<file path="config.mk">
export PLATFORM = ihp-sg13g2
export DESIGN_NAME = fraction_reduce
export DESIGN_NICKNAME = d
export VERILOG_FILES = /design/src/rtl/frac_pkg.sv /design/src/rtl/nwd.sv /design/src/rtl/fraction_reduce.sv
export SDC_FILE = /design/constraint.sdc
export NUM_CORES = 1
export LEC_CHECK = 0
export BUFFER_PORTS_ARGS = -buffer_cell sg13g2_buf_1
export CAP_MARGIN = 40
export CELL_PAD_IN_SITES_DETAIL_PLACEMENT = 0
export CELL_PAD_IN_SITES_GLOBAL_PLACEMENT = 2
export CORE_MARGIN = 20
export CORE_UTILIZATION = 35
export CTS_CLUSTER_DIAMETER = 50
export CTS_CLUSTER_SIZE = 4
export DETAILED_ROUTE_END_ITERATION = 12
export GPL_ROUTABILITY_DRIVEN = 0
export MAX_ROUTING_LAYER = Metal4
export PLACE_DENSITY = 0.82
export REMOVE_ABC_BUFFERS = 1
export SKIP_LAST_GASP = 1
export SLEW_MARGIN = 25
export SYNTH_ARGS = -nofsm -noshare
export SYNTH_HDL_FRONTEND = slang
export SYNTH_SLANG_ARGS = --single-unit
export TNS_END_PERCENT = 50
</file>
<file path="constraint.sdc">
create_clock -name clk -period 1.84 [get_ports clk]
set_input_delay 0.276 -clock clk [delete_from_list [all_inputs] [get_ports clk]]
set_output_delay 0.276 -clock clk [all_outputs]
set_load 0.1 [all_outputs]
</file>
<file path="src/rtl/frac_pkg.sv">
// Shared types for the fraction reducer: controller state encoding and datapath width.
package frac_pkg;

   localparam int FRAC_W = 8;

   typedef enum logic [2:0] {
      IDLE,
      ZERO,
      CALL,
      WAIT,
      DIV
   } frac_state_t;

endpackage

</file>
<file path="src/rtl/nwd.sv">
// GCD unit by repeated subtraction. ready is high while idle; out holds the last result.
// Both operands must be non-zero, otherwise the subtraction loop never converges.
module nwd (
   input  logic       clk,
   input  logic       nrst,
   input  logic       start,
   input  logic [7:0] ina,
   input  logic [7:0] inb,
   output logic       ready,
   output logic [7:0] out
);

   logic       r_busy;
   logic [7:0] r_a;
   logic [7:0] r_b;
   logic [7:0] r_out;

   always_ff @(posedge clk) begin
      if (!nrst) begin
         r_busy <= 1'b0;
         r_a    <= '0;
         r_b    <= '0;
         r_out  <= '0;
      end else if (!r_busy) begin
         if (start) begin
            r_a    <= ina;
            r_b    <= inb;
            r_busy <= 1'b1;
         end
      end else if (r_a == r_b) begin
         r_out  <= r_a;
         r_busy <= 1'b0;
      end else if (r_a > r_b) begin
         r_a <= r_a - r_b;
      end else begin
         r_b <= r_b - r_a;
      end
   end

   assign ready = ~r_busy;
   assign out   = r_out;

endmodule

</file>
<file path="src/rtl/fraction_reduce.sv">
// Reduces num/den to lowest terms: GCD from the nwd unit, then exact division of both
// operands by repeated subtraction. Zero operands are resolved without calling nwd.
module fraction_reduce
   import frac_pkg::*;
(
   input  logic       clk,
   input  logic       rst,
   input  logic       start,
   input  logic [7:0] num,
   input  logic [7:0] den,
   output logic       ready,
   output logic [7:0] out_num,
   output logic [7:0] out_den,
   output logic       err
);

   frac_state_t       r_state, w_state_next;
   logic [FRAC_W-1:0] r_num, w_num_next;
   logic [FRAC_W-1:0] r_den, w_den_next;
   logic [FRAC_W-1:0] r_g, w_g_next;
   logic [FRAC_W-1:0] r_rn, w_rn_next;
   logic [FRAC_W-1:0] r_rd, w_rd_next;
   logic [FRAC_W-1:0] r_qn, w_qn_next;
   logic [FRAC_W-1:0] r_qd, w_qd_next;
   logic [FRAC_W-1:0] r_out_num, w_out_num_next;
   logic [FRAC_W-1:0] r_out_den, w_out_den_next;
   logic              r_err, w_err_next;

   logic              w_nwd_nrst;
   logic              w_nwd_start;
   logic              w_nwd_ready;
   logic [FRAC_W-1:0] w_nwd_out;
   logic              w_rn_ge;
   logic              w_rd_ge;

   assign w_nwd_nrst  = ~rst;
   assign w_nwd_start = (r_state == CALL);
   assign w_rn_ge     = (r_rn >= r_g);
   assign w_rd_ge     = (r_rd >= r_g);

   // Operands come straight from the latched registers so they stay stable for the whole call.
   nwd u_nwd (
      .clk   (clk),
      .nrst  (w_nwd_nrst),
      .start (w_nwd_start),
      .ina   (r_num),
      .inb   (r_den),
      .ready (w_nwd_ready),
      .out   (w_nwd_out)
   );

   always_comb begin
      w_state_next   = r_state;
      w_num_next     = r_num;
      w_den_next     = r_den;
      w_g_next       = r_g;
      w_rn_next      = r_rn;
      w_rd_next      = r_rd;
      w_qn_next      = r_qn;
      w_qd_next      = r_qd;
      w_out_num_next = r_out_num;
      w_out_den_next = r_out_den;
      w_err_next     = r_err;
      case (r_state)
         IDLE: begin
            if (start) begin
               w_num_next   = num;
               w_den_next   = den;
               w_state_next = (num == '0 || den == '0) ? ZERO : CALL;
            end
         end
         ZERO: begin
            w_out_num_next = '0;
            w_out_den_next = (r_den == '0) ? FRAC_W'(0) : FRAC_W'(1);
            w_err_next     = (r_den == '0);
            w_state_next   = IDLE;
         end
         CALL: begin
            w_state_next = WAIT;
         end
         WAIT: begin
            if (w_nwd_ready) begin
               w_g_next     = w_nwd_out;
               w_rn_next    = r_num;
               w_rd_next    = r_den;
               w_qn_next    = '0;
               w_qd_next    = '0;
               w_state_next = DIV;
            end
         end
         DIV: begin
            // g divides both operands, so both remainders reach zero; done when neither can shrink.
            if (!w_rn_ge && !w_rd_ge) begin
               w_out_num_next = r_qn;
               w_out_den_next = r_qd;
               w_err_next     = 1'b0;
               w_state_next   = IDLE;
            end else begin
               if (w_rn_ge) begin
                  w_rn_next = r_rn - r_g;
                  w_qn_next = r_qn + FRAC_W'(1);
               end
               if (w_rd_ge) begin
                  w_rd_next = r_rd - r_g;
                  w_qd_next = r_qd + FRAC_W'(1);
               end
            end
         end
         default: begin
            w_state_next = IDLE;
         end
      endcase
   end

   always_ff @(posedge clk) begin
      if (rst) begin
         r_state   <= IDLE;
         r_num     <= '0;
         r_den     <= '0;
         r_g       <= '0;
         r_rn      <= '0;
         r_rd      <= '0;
         r_qn      <= '0;
         r_qd      <= '0;
         r_out_num <= '0;
         r_out_den <= '0;
         r_err     <= 1'b0;
      end else begin
         r_state   <= w_state_next;
         r_num     <= w_num_next;
         r_den     <= w_den_next;
         r_g       <= w_g_next;
         r_rn      <= w_rn_next;
         r_rd      <= w_rd_next;
         r_qn      <= w_qn_next;
         r_qd      <= w_qd_next;
         r_out_num <= w_out_num_next;
         r_out_den <= w_out_den_next;
         r_err     <= w_err_next;
      end
   end

   assign ready   = (r_state == IDLE);
   assign out_num = r_out_num;
   assign out_den = r_out_den;
   assign err     = r_err;

endmodule

</file>
==> results of run 1 <==
-- layout by cell type (no fill, tap or decap), drive strengths merged --
master,count
a21o,17
a21oi,81
a221oi,18
a22oi,15
and2,38
and3,5
and4,2
buf,184
dfrbpq,101
inv,47
mux2,22
nand2,116
nand2b,36
nand3,27
nand3b,5
nand4,9
nor2,73
nor2b,37
nor3,39
nor4,25
o21ai,82
or2,13
or3,5
or4,4
tiehi,101
xnor2,19
xor2,3
-- metrics by stage --
stage | setup WS [ps] | hold WS [ps] | area [sq um] | TNS (ps)
2_1_floorplan | -298 | 266 | 12500 | -5920
3_3_place_gp | -15.9 | 285 | 13600 | -62.7
4_1_cts | 4.43 | 132 | 14500 | 0
6_report | 10.8 | 155 | 14700 | 0
3_5_place_dp | -70.6 | 286 | 13600 | -329
5_1_grt | -157 | 136 | 14700 | -1170
-- registers in the layout, summed over array words and instances, names as in the netlist --
name	flops
u_nwd.r_b	8
err	1
u_nwd.r_busy	1
r_den	8
r_num	8
u_nwd.out	8
out_den	8
r_g	8
u_nwd.r_a	8
r_qd	8
r_rn	8
r_qn	8
out_num	8
r_rd	8
r_state	3
-- worst max-delay path, delay by kind of cell (launching register included) --
family / cells / cell delay, ps
AOI/OAI and AO/OA: 4 / 530
buffers and inverters: 5 / 410
DFF: 1 / 190
and+or+nand+nor: 5 / 580
-- kinds of logic after synthesis --
logic type	Yosys count	synth area share [%]
AOI/OAI and AO/OA	213	16.8
xor gates and xnor gates	22	2.52
buffers and inverters	116	8.53
DFF	101	39.1
muxes	22	3.15
other	1	0.0573
and+or+nand+nor	434	29.9
-- per-layer routing --
metal   share of wire (%)  vias up
Metal1                  -     3513
Metal2                 53     2888
Metal3                 44      129
Metal4                3.0        0
Metal5                  0        -
-- final cells by class --
class                      count  area, sq um  area share (%)
clock buffer                  17          749            5.11
clock inverter                11         59.9           0.408
inverter                      36          200            1.36
multi-input combinational    691         6680            45.5
sequential                   101         4950            33.7
tie                          101          733            4.99
timing repair buffer         167         1300            8.89
-- where the power goes --
part / switching (mW) / internal, mW
combinational: 1.54 / 0.976
clock: 0.699 / 1.32
sequential: 0.182 / 3.31
total: 2.43 / 5.61
-- worst min path at each step --
stage               end  slack, ps         start  depth (start not counted)
5_1_grt        r_num[7]        140        num[7]                          3
4_1_cts        r_num[7]        130        num[7]                          3
2_1_floorplan    r_g[0]        270  u_nwd.out[0]                          2
3_5_place_dp     r_g[5]        290  u_nwd.out[5]                          2
6_report       r_num[4]        160        num[4]                          3
3_3_place_gp     r_g[7]        280  u_nwd.out[7]                          2
-- timing repair --
item,in CTS,in global routing
setup endpoints to repair,6,45
setup buffers,2,17
resized for setup,0,20
pin swaps,2,13
==> results.json, run 1 <==
{
  "path_class": "reg2reg",
  "first_global_vias": 6633,
  "grtUsagemetal3_pct": 11.3,
  "drt-total-wl_um": 27000,
  "powerDensity_nw_per_um2": 548,
  "violations": "max-fanout violations",
  "final_cells": 1124,
  "tap_cells": 0,
  "synthFlopType": "dfrbpq_1",
  "syn_area_sq_um": 12700,
  "start_util_pct": 36.1,
  "status": "complete, but fails checks",
  "end_kind": "register",
  "power_leakage_nw": 1320,
  "numCtsBuffers": 17,
  "max-cap-violations": 0,
  "syn2layout_area_growth_pct": 15.9,
  "grt_pass1_wl_um": 42300,
  "fin_crit_ps": 1830,
  "ioPinCount": 37,
  "fillCellCount": 2285,
  "metal4_usage_pct": 0.0749,
  "grt.busiest_layer": "Metal2",
  "num_vias": 6530,
  "metal2_length_um": 14400,
  "worstMarginPinSlew_ps": 429,
  "wl_metal3_um": 11800,
  "synth_top_area_cell": "dfrbpq_1",
  "clock_skew_ps": 6.03,
  "rsz0062_at_grt": "true",
  "core_area_sq_um": 35100,
  "r2r_cells": 14,
  "grt_start_max_net_pins": 17,
  "maxSlewViolCount": 0,
  "synthTopCellsByCount": "nand2_1, dfrbpq_1, o21ai_1, a21oi_1, nor2_1",
  "die_w_um": 230,
  "ys_seq_area_share_pct": 39.1,
  "cp_max_fo": 4,
  "cts_buffer_depth": 2,
  "synth_area_leaders": "dfrbpq_1, nand2_1, o21ai_1, a21oi_1, nor2_1",
  "wl_metal4_um": 811,
  "hold_path_class": "in2reg",
  "fin_nets": 1134,
  "dpl.hpwl_um": 21300,
  "yosysWarnings": 1,
  "detail-route-antenna-nets": 0,
  "regToRegStartpoint": "r_rd[1]",
  "fp.dieArea_sq_um": 53000,
  "crit_chain": "nor2b_2 -> o21ai_1 -> o21ai_1 -> buf_1 -> buf_1 -> buf_1 -> buf_1 -> buf_1 -> nand4_1 -> a21o_1 -> and3_1 -> nor4_1 -> or3_1 -> a221oi_1",
  "synth.avg_cell_area_sq_um": 13.9,
  "cts_tree": "built",
  "hold_violations": 0,
  "drt-wirelength-per-cell_um": 24.0,
  "crit_end": "r_rd[6]",
  "power_mw": 8.04,
  "cp-startpoint": "r_rd[1]",
  "cpPeakStageDelay_ps": 190,
  "track_usage_pct": 9.55,
  "fin_util_pct": 41.8,
  "worstSetupStartpointType": "register",
  "yosysTopAreaCellShare_pct": 39.1,
  "num_antenna_cells": 0,
  "critical_path.slowest_cell": "dfrbpq_2",
  "synth_most_common_cell": "nand2_1",
  "viasPerCell": 5.81,
  "numClockSinks": 101,
  "dp_cells": 1078,
  "clk_pin_slew_ps": 30,
  "cp.required_ps": 2010,
  "yosys.cell_types.count": 39,
  "synth-seq-cells": 101,
  "drv_fanout": 1,
  "cts_max_level": 4,
  "root_buffer": "buf_8",
  "antenna_found_initial": 0,
  "drive_gt1_share_pct": 5.34,
  "cts_hold_buffers": 0,
  "max_freq_mhz": 547,
  "finalCritPeriodShare_pct": 99.4,
  "cp_common_cell": "buf_1",
  "first_pass_iters": 5,
  "num_rows": 49,
  "r2r_slack_ps": 10,
  "ir_worst_vdd_uv": 6740,
  "die_h_um": 230,
  "drcViolationCount": 0,
  "portBuffers": 36,
  "drtIter0Drc": 315,
  "synth_cells": 909,
  "critPathArrivalTime_ps": 2000,
  "setup-violations-final": 0,
  "slew-limit-headroom_pct": 82.9,
  "timing.rr.end": "r_rd[6]",
  "grtUsagemetal2_pct": 16.8,
  "grt_overflow": 0,
  "clkLatencyLatePin_ps": 300
}
Note: power is estimated with default switching activity, not from simulation.
==> inputs of run 2 (changes only) <==
- CORE_UTILIZATION: 35 -> 30
- PLACE_DENSITY: 0.82 -> 0.72
==> results.json, run 2 (synthesis gave the netlist of run 1 again) <==
{
  "status": "complete, but fails checks",
  "violations": "max-fanout violations",
  "num_rows": 53,
  "max-cap-violations": 0,
  "first_global_vias": 6805,
  "syn2layout_area_growth_pct": 16.5,
  "critical_path.slowest_cell": "dfrbpq_1",
  "tns_ps": 0,
  "cp.required_ps": 2030,
  "cts_buffer_depth": 2,
  "crit_chain": "buf_2 -> nor2b_2 -> nand3_1 -> nand4_1 -> buf_2 -> a21o_1 -> o21ai_1 -> or3_2 -> a22oi_1 -> nand2_2 -> buf_4 -> buf_1 -> mux2_1",
  "tap_cells": 0,
  "core_area_sq_um": 41100,
  "numCtsBuffers": 17,
  "num_antenna_cells": 0,
  "root_buffer": "buf_8",
  "wl_metal4_um": 648,
  "start_util_pct": 30.8,
  "path_class": "reg2reg",
  "setup-violations-final": 0,
  "hold_path_class": "in2reg",
  "slew-limit-headroom_pct": 82.6,
  "clk_pin_slew_ps": 30,
  "wl_metal3_um": 12800,
  "drv_fanout": 1,
  "hold_violations": 0,
  "die_h_um": 245,
  "cpPeakStageDelay_ps": 190,
  "mostFrequentLayoutCell": "buf_1",
  "crit_buf_inv": 4,
  "drt-total-wl_um": 28100,
  "cp_common_cell": "buf_2",
  "layout_common_cells": "buf_1, nand2_1, tiehi",
  "powerDensity_nw_per_um2": 549,
  "seq_area_sq_um": 4960,
  "fin_nets": 1144,
  "num_vias": 6590,
  "die_w_um": 245,
  "power_leakage_nw": 1680,
  "track_usage_pct": 8.61,
  "clkLatencyLatePin_ps": 310,
  "cts_max_level": 4,
  "drive_gt1_share_pct": 5.64,
  "finalCritPeriodShare_pct": 96.6,
  "ioPinCount": 37,
  "worstMarginPinSlew_ps": 437,
  "place_area_sq_um": 13700,
  "max_freq_mhz": 563,
  "fin_crit_ps": 1780,
  "first_pass_iters": 5,
  "drtIter0Drc": 264,
  "dpl.hpwl_um": 22300,
  "fillCellCount": 2759,
  "drcViolationCount": 0,
  "multi_input_area_sq_um": 6630,
  "grt_start_max_net_pins": 17,
  "detail-route-antenna-nets": 0,
  "ir_worst_vdd_uv": 19200,
  "numClockSinks": 101,
  "critPathArrivalTime_ps": 1970,
  "end_kind": "register",
  "worstSetupStartpointType": "register",
  "antenna_found_initial": 0,
  "rsz0062_at_grt": "true",
  "cts_tree": "built",
  "path_delay_family": "simple AND/OR/NAND/NOR gates",
  "cts_hold_buffers": 0,
  "drt-wirelength-per-cell_um": 24.8,
  "fp.dieArea_sq_um": 60200,
  "grt_overflow": 0,
  "finalInstanceArea_sq_um": 14700,
  "cp_max_fo": 5,
  "clock_skew_ps": 10.3,
  "viasPerCell": 5.81,
  "portBuffers": 36,
  "metal2_length_um": 14700,
  "grt_pass1_wl_um": 43800,
  "fin_util_pct": 35.9,
  "maxSlewViolCount": 0
}
run 2: cell types whose count changed in the layout (fill, tap and decap cells not counted), sizes merged:
| cell | delta |
|---|---|
| buf | +10 |
run 2: worst reg2reg max path, stage delays in order, from the launching register on:
cell,delay (ps)
dfrbpq_1,190
buf_2,120
nor2b_2,140
nand3_1,90
nand4_1,60
buf_2,90
a21o_1,130
o21ai_1,100
or3_2,170
a22oi_1,120
nand2_2,100
buf_4,110
buf_1,100
mux2_1,140
run 2: layout make-up:
class                   count  share of cell area [%]
repair buffers            177                    9.59
clock inverters            11                   0.406
tie cells                 101                    4.97
clock buffers              17                    5.08
flip-flops and latches    101                    33.6
multi-input cells         691                    45.0
inverters                  36                    1.35
run 2: layer usage:
metal,vias up,part of all wire [%],GRT usage [%]
Metal2,2955,52,15.0
Metal4,0,2.3,0
Metal3,100,45,10.4
Metal1,3535,-,-
Metal5,-,0,-
run 2: path summary, 6_finish.rpt:
kind                                    to  slack [ps]         start  depth (start not counted)
worst min-delay path              r_den[6]         160        den[6]                          3
worst min register to register      r_g[6]         290  u_nwd.out[6]                          2
worst max-delay path            out_den[1]          60        r_g[0]                         13
worst max register to register  out_den[1]          60        r_g[0]                         13
run 2: where the power goes:
group / internal [mW] / switching [mW]
logic: 1.02 / 1.52
clock network: 1.32 / 0.704
registers: 3.32 / 0.215
run 2: timing repair:
action                                 4_1_cts  5_1_grt
endpoints found under the hold margin        0        0
setup endpoints to repair                   16       52
resized for setup                            0       17
pin swaps                                    1       18
cloned                                       0        0
setup buffers                                2       17
run 2: stage by stage:
step	power [mW]	instances	hold slack [ps]	setup WS, ps
final	8.10	1134	159	62.9
after CTS	8.15	1117	139	7.98
after global routing	8.58	1134	148	-53.5
after detailed placement	6.09	1087	288	-41.9
after floorplan	5.14	929	266	-298
after global placement	6.09	1087	283	-0.0404
==> inputs of run 3 (changes only) <==
- CORE_ASPECT_RATIO: unset -> 0.7
- REMOVE_ABC_BUFFERS: 1 -> unset
==> results.json, run 3 (synthesis gave the netlist of run 1 again) <==
{
  "hold_path_class": "in2reg",
  "multi_input_area_sq_um": 6690,
  "num_antenna_cells": 0,
  "die_w_um": 286,
  "cts_hold_buffers": 0,
  "max_freq_mhz": 528,
  "first_global_vias": 6997,
  "maxSlewViolCount": 0,
  "critPathArrivalTime_ps": 2060,
  "core_area_sq_um": 40800,
  "clock_skew_ps": 14.9,
  "status": "complete, but fails checks",
  "grt_overflow": 0,
  "die_h_um": 212,
  "hold_violations": 0,
  "cts_buffer_depth": 2,
  "end_kind": "register",
  "drv_fanout": 1,
  "path_class": "reg2reg",
  "drive_gt1_share_pct": 5.50,
  "portBuffers": 36,
  "powerDensity_nw_per_um2": 549,
  "cts_max_level": 4,
  "slew-limit-headroom_pct": 83.0,
  "fin_util_pct": 36.0,
  "max-cap-violations": 0,
  "clkLatencyLatePin_ps": 310,
  "grt_start_max_net_pins": 17,
  "violations": "max-fanout violations, negative setup slack",
  "worstSetupStartpointType": "register",
  "dpl.hpwl_um": 22900,
  "drcViolationCount": 0,
  "fin_crit_ps": 1890,
  "num_rows": 44,
  "dp_cells": 1083,
  "num_vias": 6521,
  "setup-violations-final": 16,
  "start_util_pct": 31.0,
  "finalCritPeriodShare_pct": 103,
  "clk_pin_slew_ps": 30,
  "rsz0062_at_grt": "true",
  "worstMarginPinSlew_ps": 427,
  "drtIter0Drc": 264,
  "cp_max_fo": 5,
  "drt-wirelength-per-cell_um": 25.7,
  "numCtsBuffers": 17,
  "fp.dieArea_sq_um": 60500,
  "seq_area_sq_um": 4950,
  "viasPerCell": 5.79,
  "drt-total-wl_um": 28900,
  "mostFrequentLayoutCell": "buf_1",
  "ir_worst_vdd_uv": 10400,
  "cp.required_ps": 2010,
  "final_cells": 1127,
  "detail-route-antenna-nets": 0,
  "numClockSinks": 101,
  "fillCellCount": 2690,
  "fin_ws_ps": -54.9,
  "fin_nets": 1137,
  "ioPinCount": 37,
  "syn2layout_area_growth_pct": 16.1,
  "cts_tree": "built",
  "root_buffer": "buf_8",
  "antenna_found_initial": 0,
  "track_usage_pct": 8.79,
  "power_leakage_nw": 1680,
  "grt_pass1_wl_um": 44500,
  "tap_cells": 0,
  "layout_common_cells": "buf_1, nand2_1, tiehi",
  "first_pass_iters": 4
}
==> run 3: changes by cell type in the layout (fill, tap and decap cells not counted), moves of 3 or more <==
cell / delta
buf_2: -3
buf_4: -4
dfrbpq_1: +3
dfrbpq_2: -3
==> run 3: metrics by stage <==
step / setup WS (ps) / power, mW / setup TNS (ps) / hold WS, ps / area (sq um)
2_1_floorplan: 87.6 / 5.36 / 0 / 273 / 13400
6_report: -54.9 / 8.07 / -725 / 158 / 14700
3_3_place_gp: 8.61 / 6.02 / 0 / 282 / 13700
5_1_grt: -195 / 8.51 / -5170 / 129 / 14700
3_5_place_dp: -42.7 / 6.01 / -362 / 282 / 13700
4_1_cts: 5.77 / 8.08 / 0 / 128 / 14500
==> run 3: final timing paths <==
path	from	endpoint	slack, ps	cells past startpoint
max	r_rd[0]	out_den[0]	-50	11
min	num[6]	r_num[6]	160	3
max reg2reg	r_rd[0]	out_den[0]	-50	11
min reg2reg	u_nwd.out[2]	r_g[2]	290	2
==> run 3: cell type report <==
cell class / count / share of cell area (%)
multi-input combinational: 691 / 45.5
sequential: 101 / 33.7
timing repair buffer: 170 / 8.93
clock buffer: 17 / 5.10
tie: 101 / 4.99
inverter: 36 / 1.36
clock inverter: 11 / 0.407
==> run 3: routing by layer <==
layer	GRT usage, %	routed length [um]
Metal5	-	0
Metal4	0	261
Metal3	12.1	14900
Metal2	13.3	13800
==> run 3: power by group <==
part / internal (mW) / switching, mW
sequential: 3.31 / 0.198
combinational: 0.953 / 1.56
clock: 1.32 / 0.717
total: 5.59 / 2.48
==> run 3: timing repair <==
action	in CTS	in global routing
pin swaps	5	16
setup buffers	7	10
gates cloned	0	0
setup endpoints to repair	23	59
gates resized for setup	1	24
==> run 3: critical path, stage by stage (launching register included) <==
cell	delay (ps)
dfrbpq_2	180
nand2b_2	110
o21ai_1	210
nand4_1	230
nand4_1	100
a22oi_1	100
buf_1	100
or4_1	200
a22oi_1	140
nand2_2	140
buf_2	130
a221oi_1	110
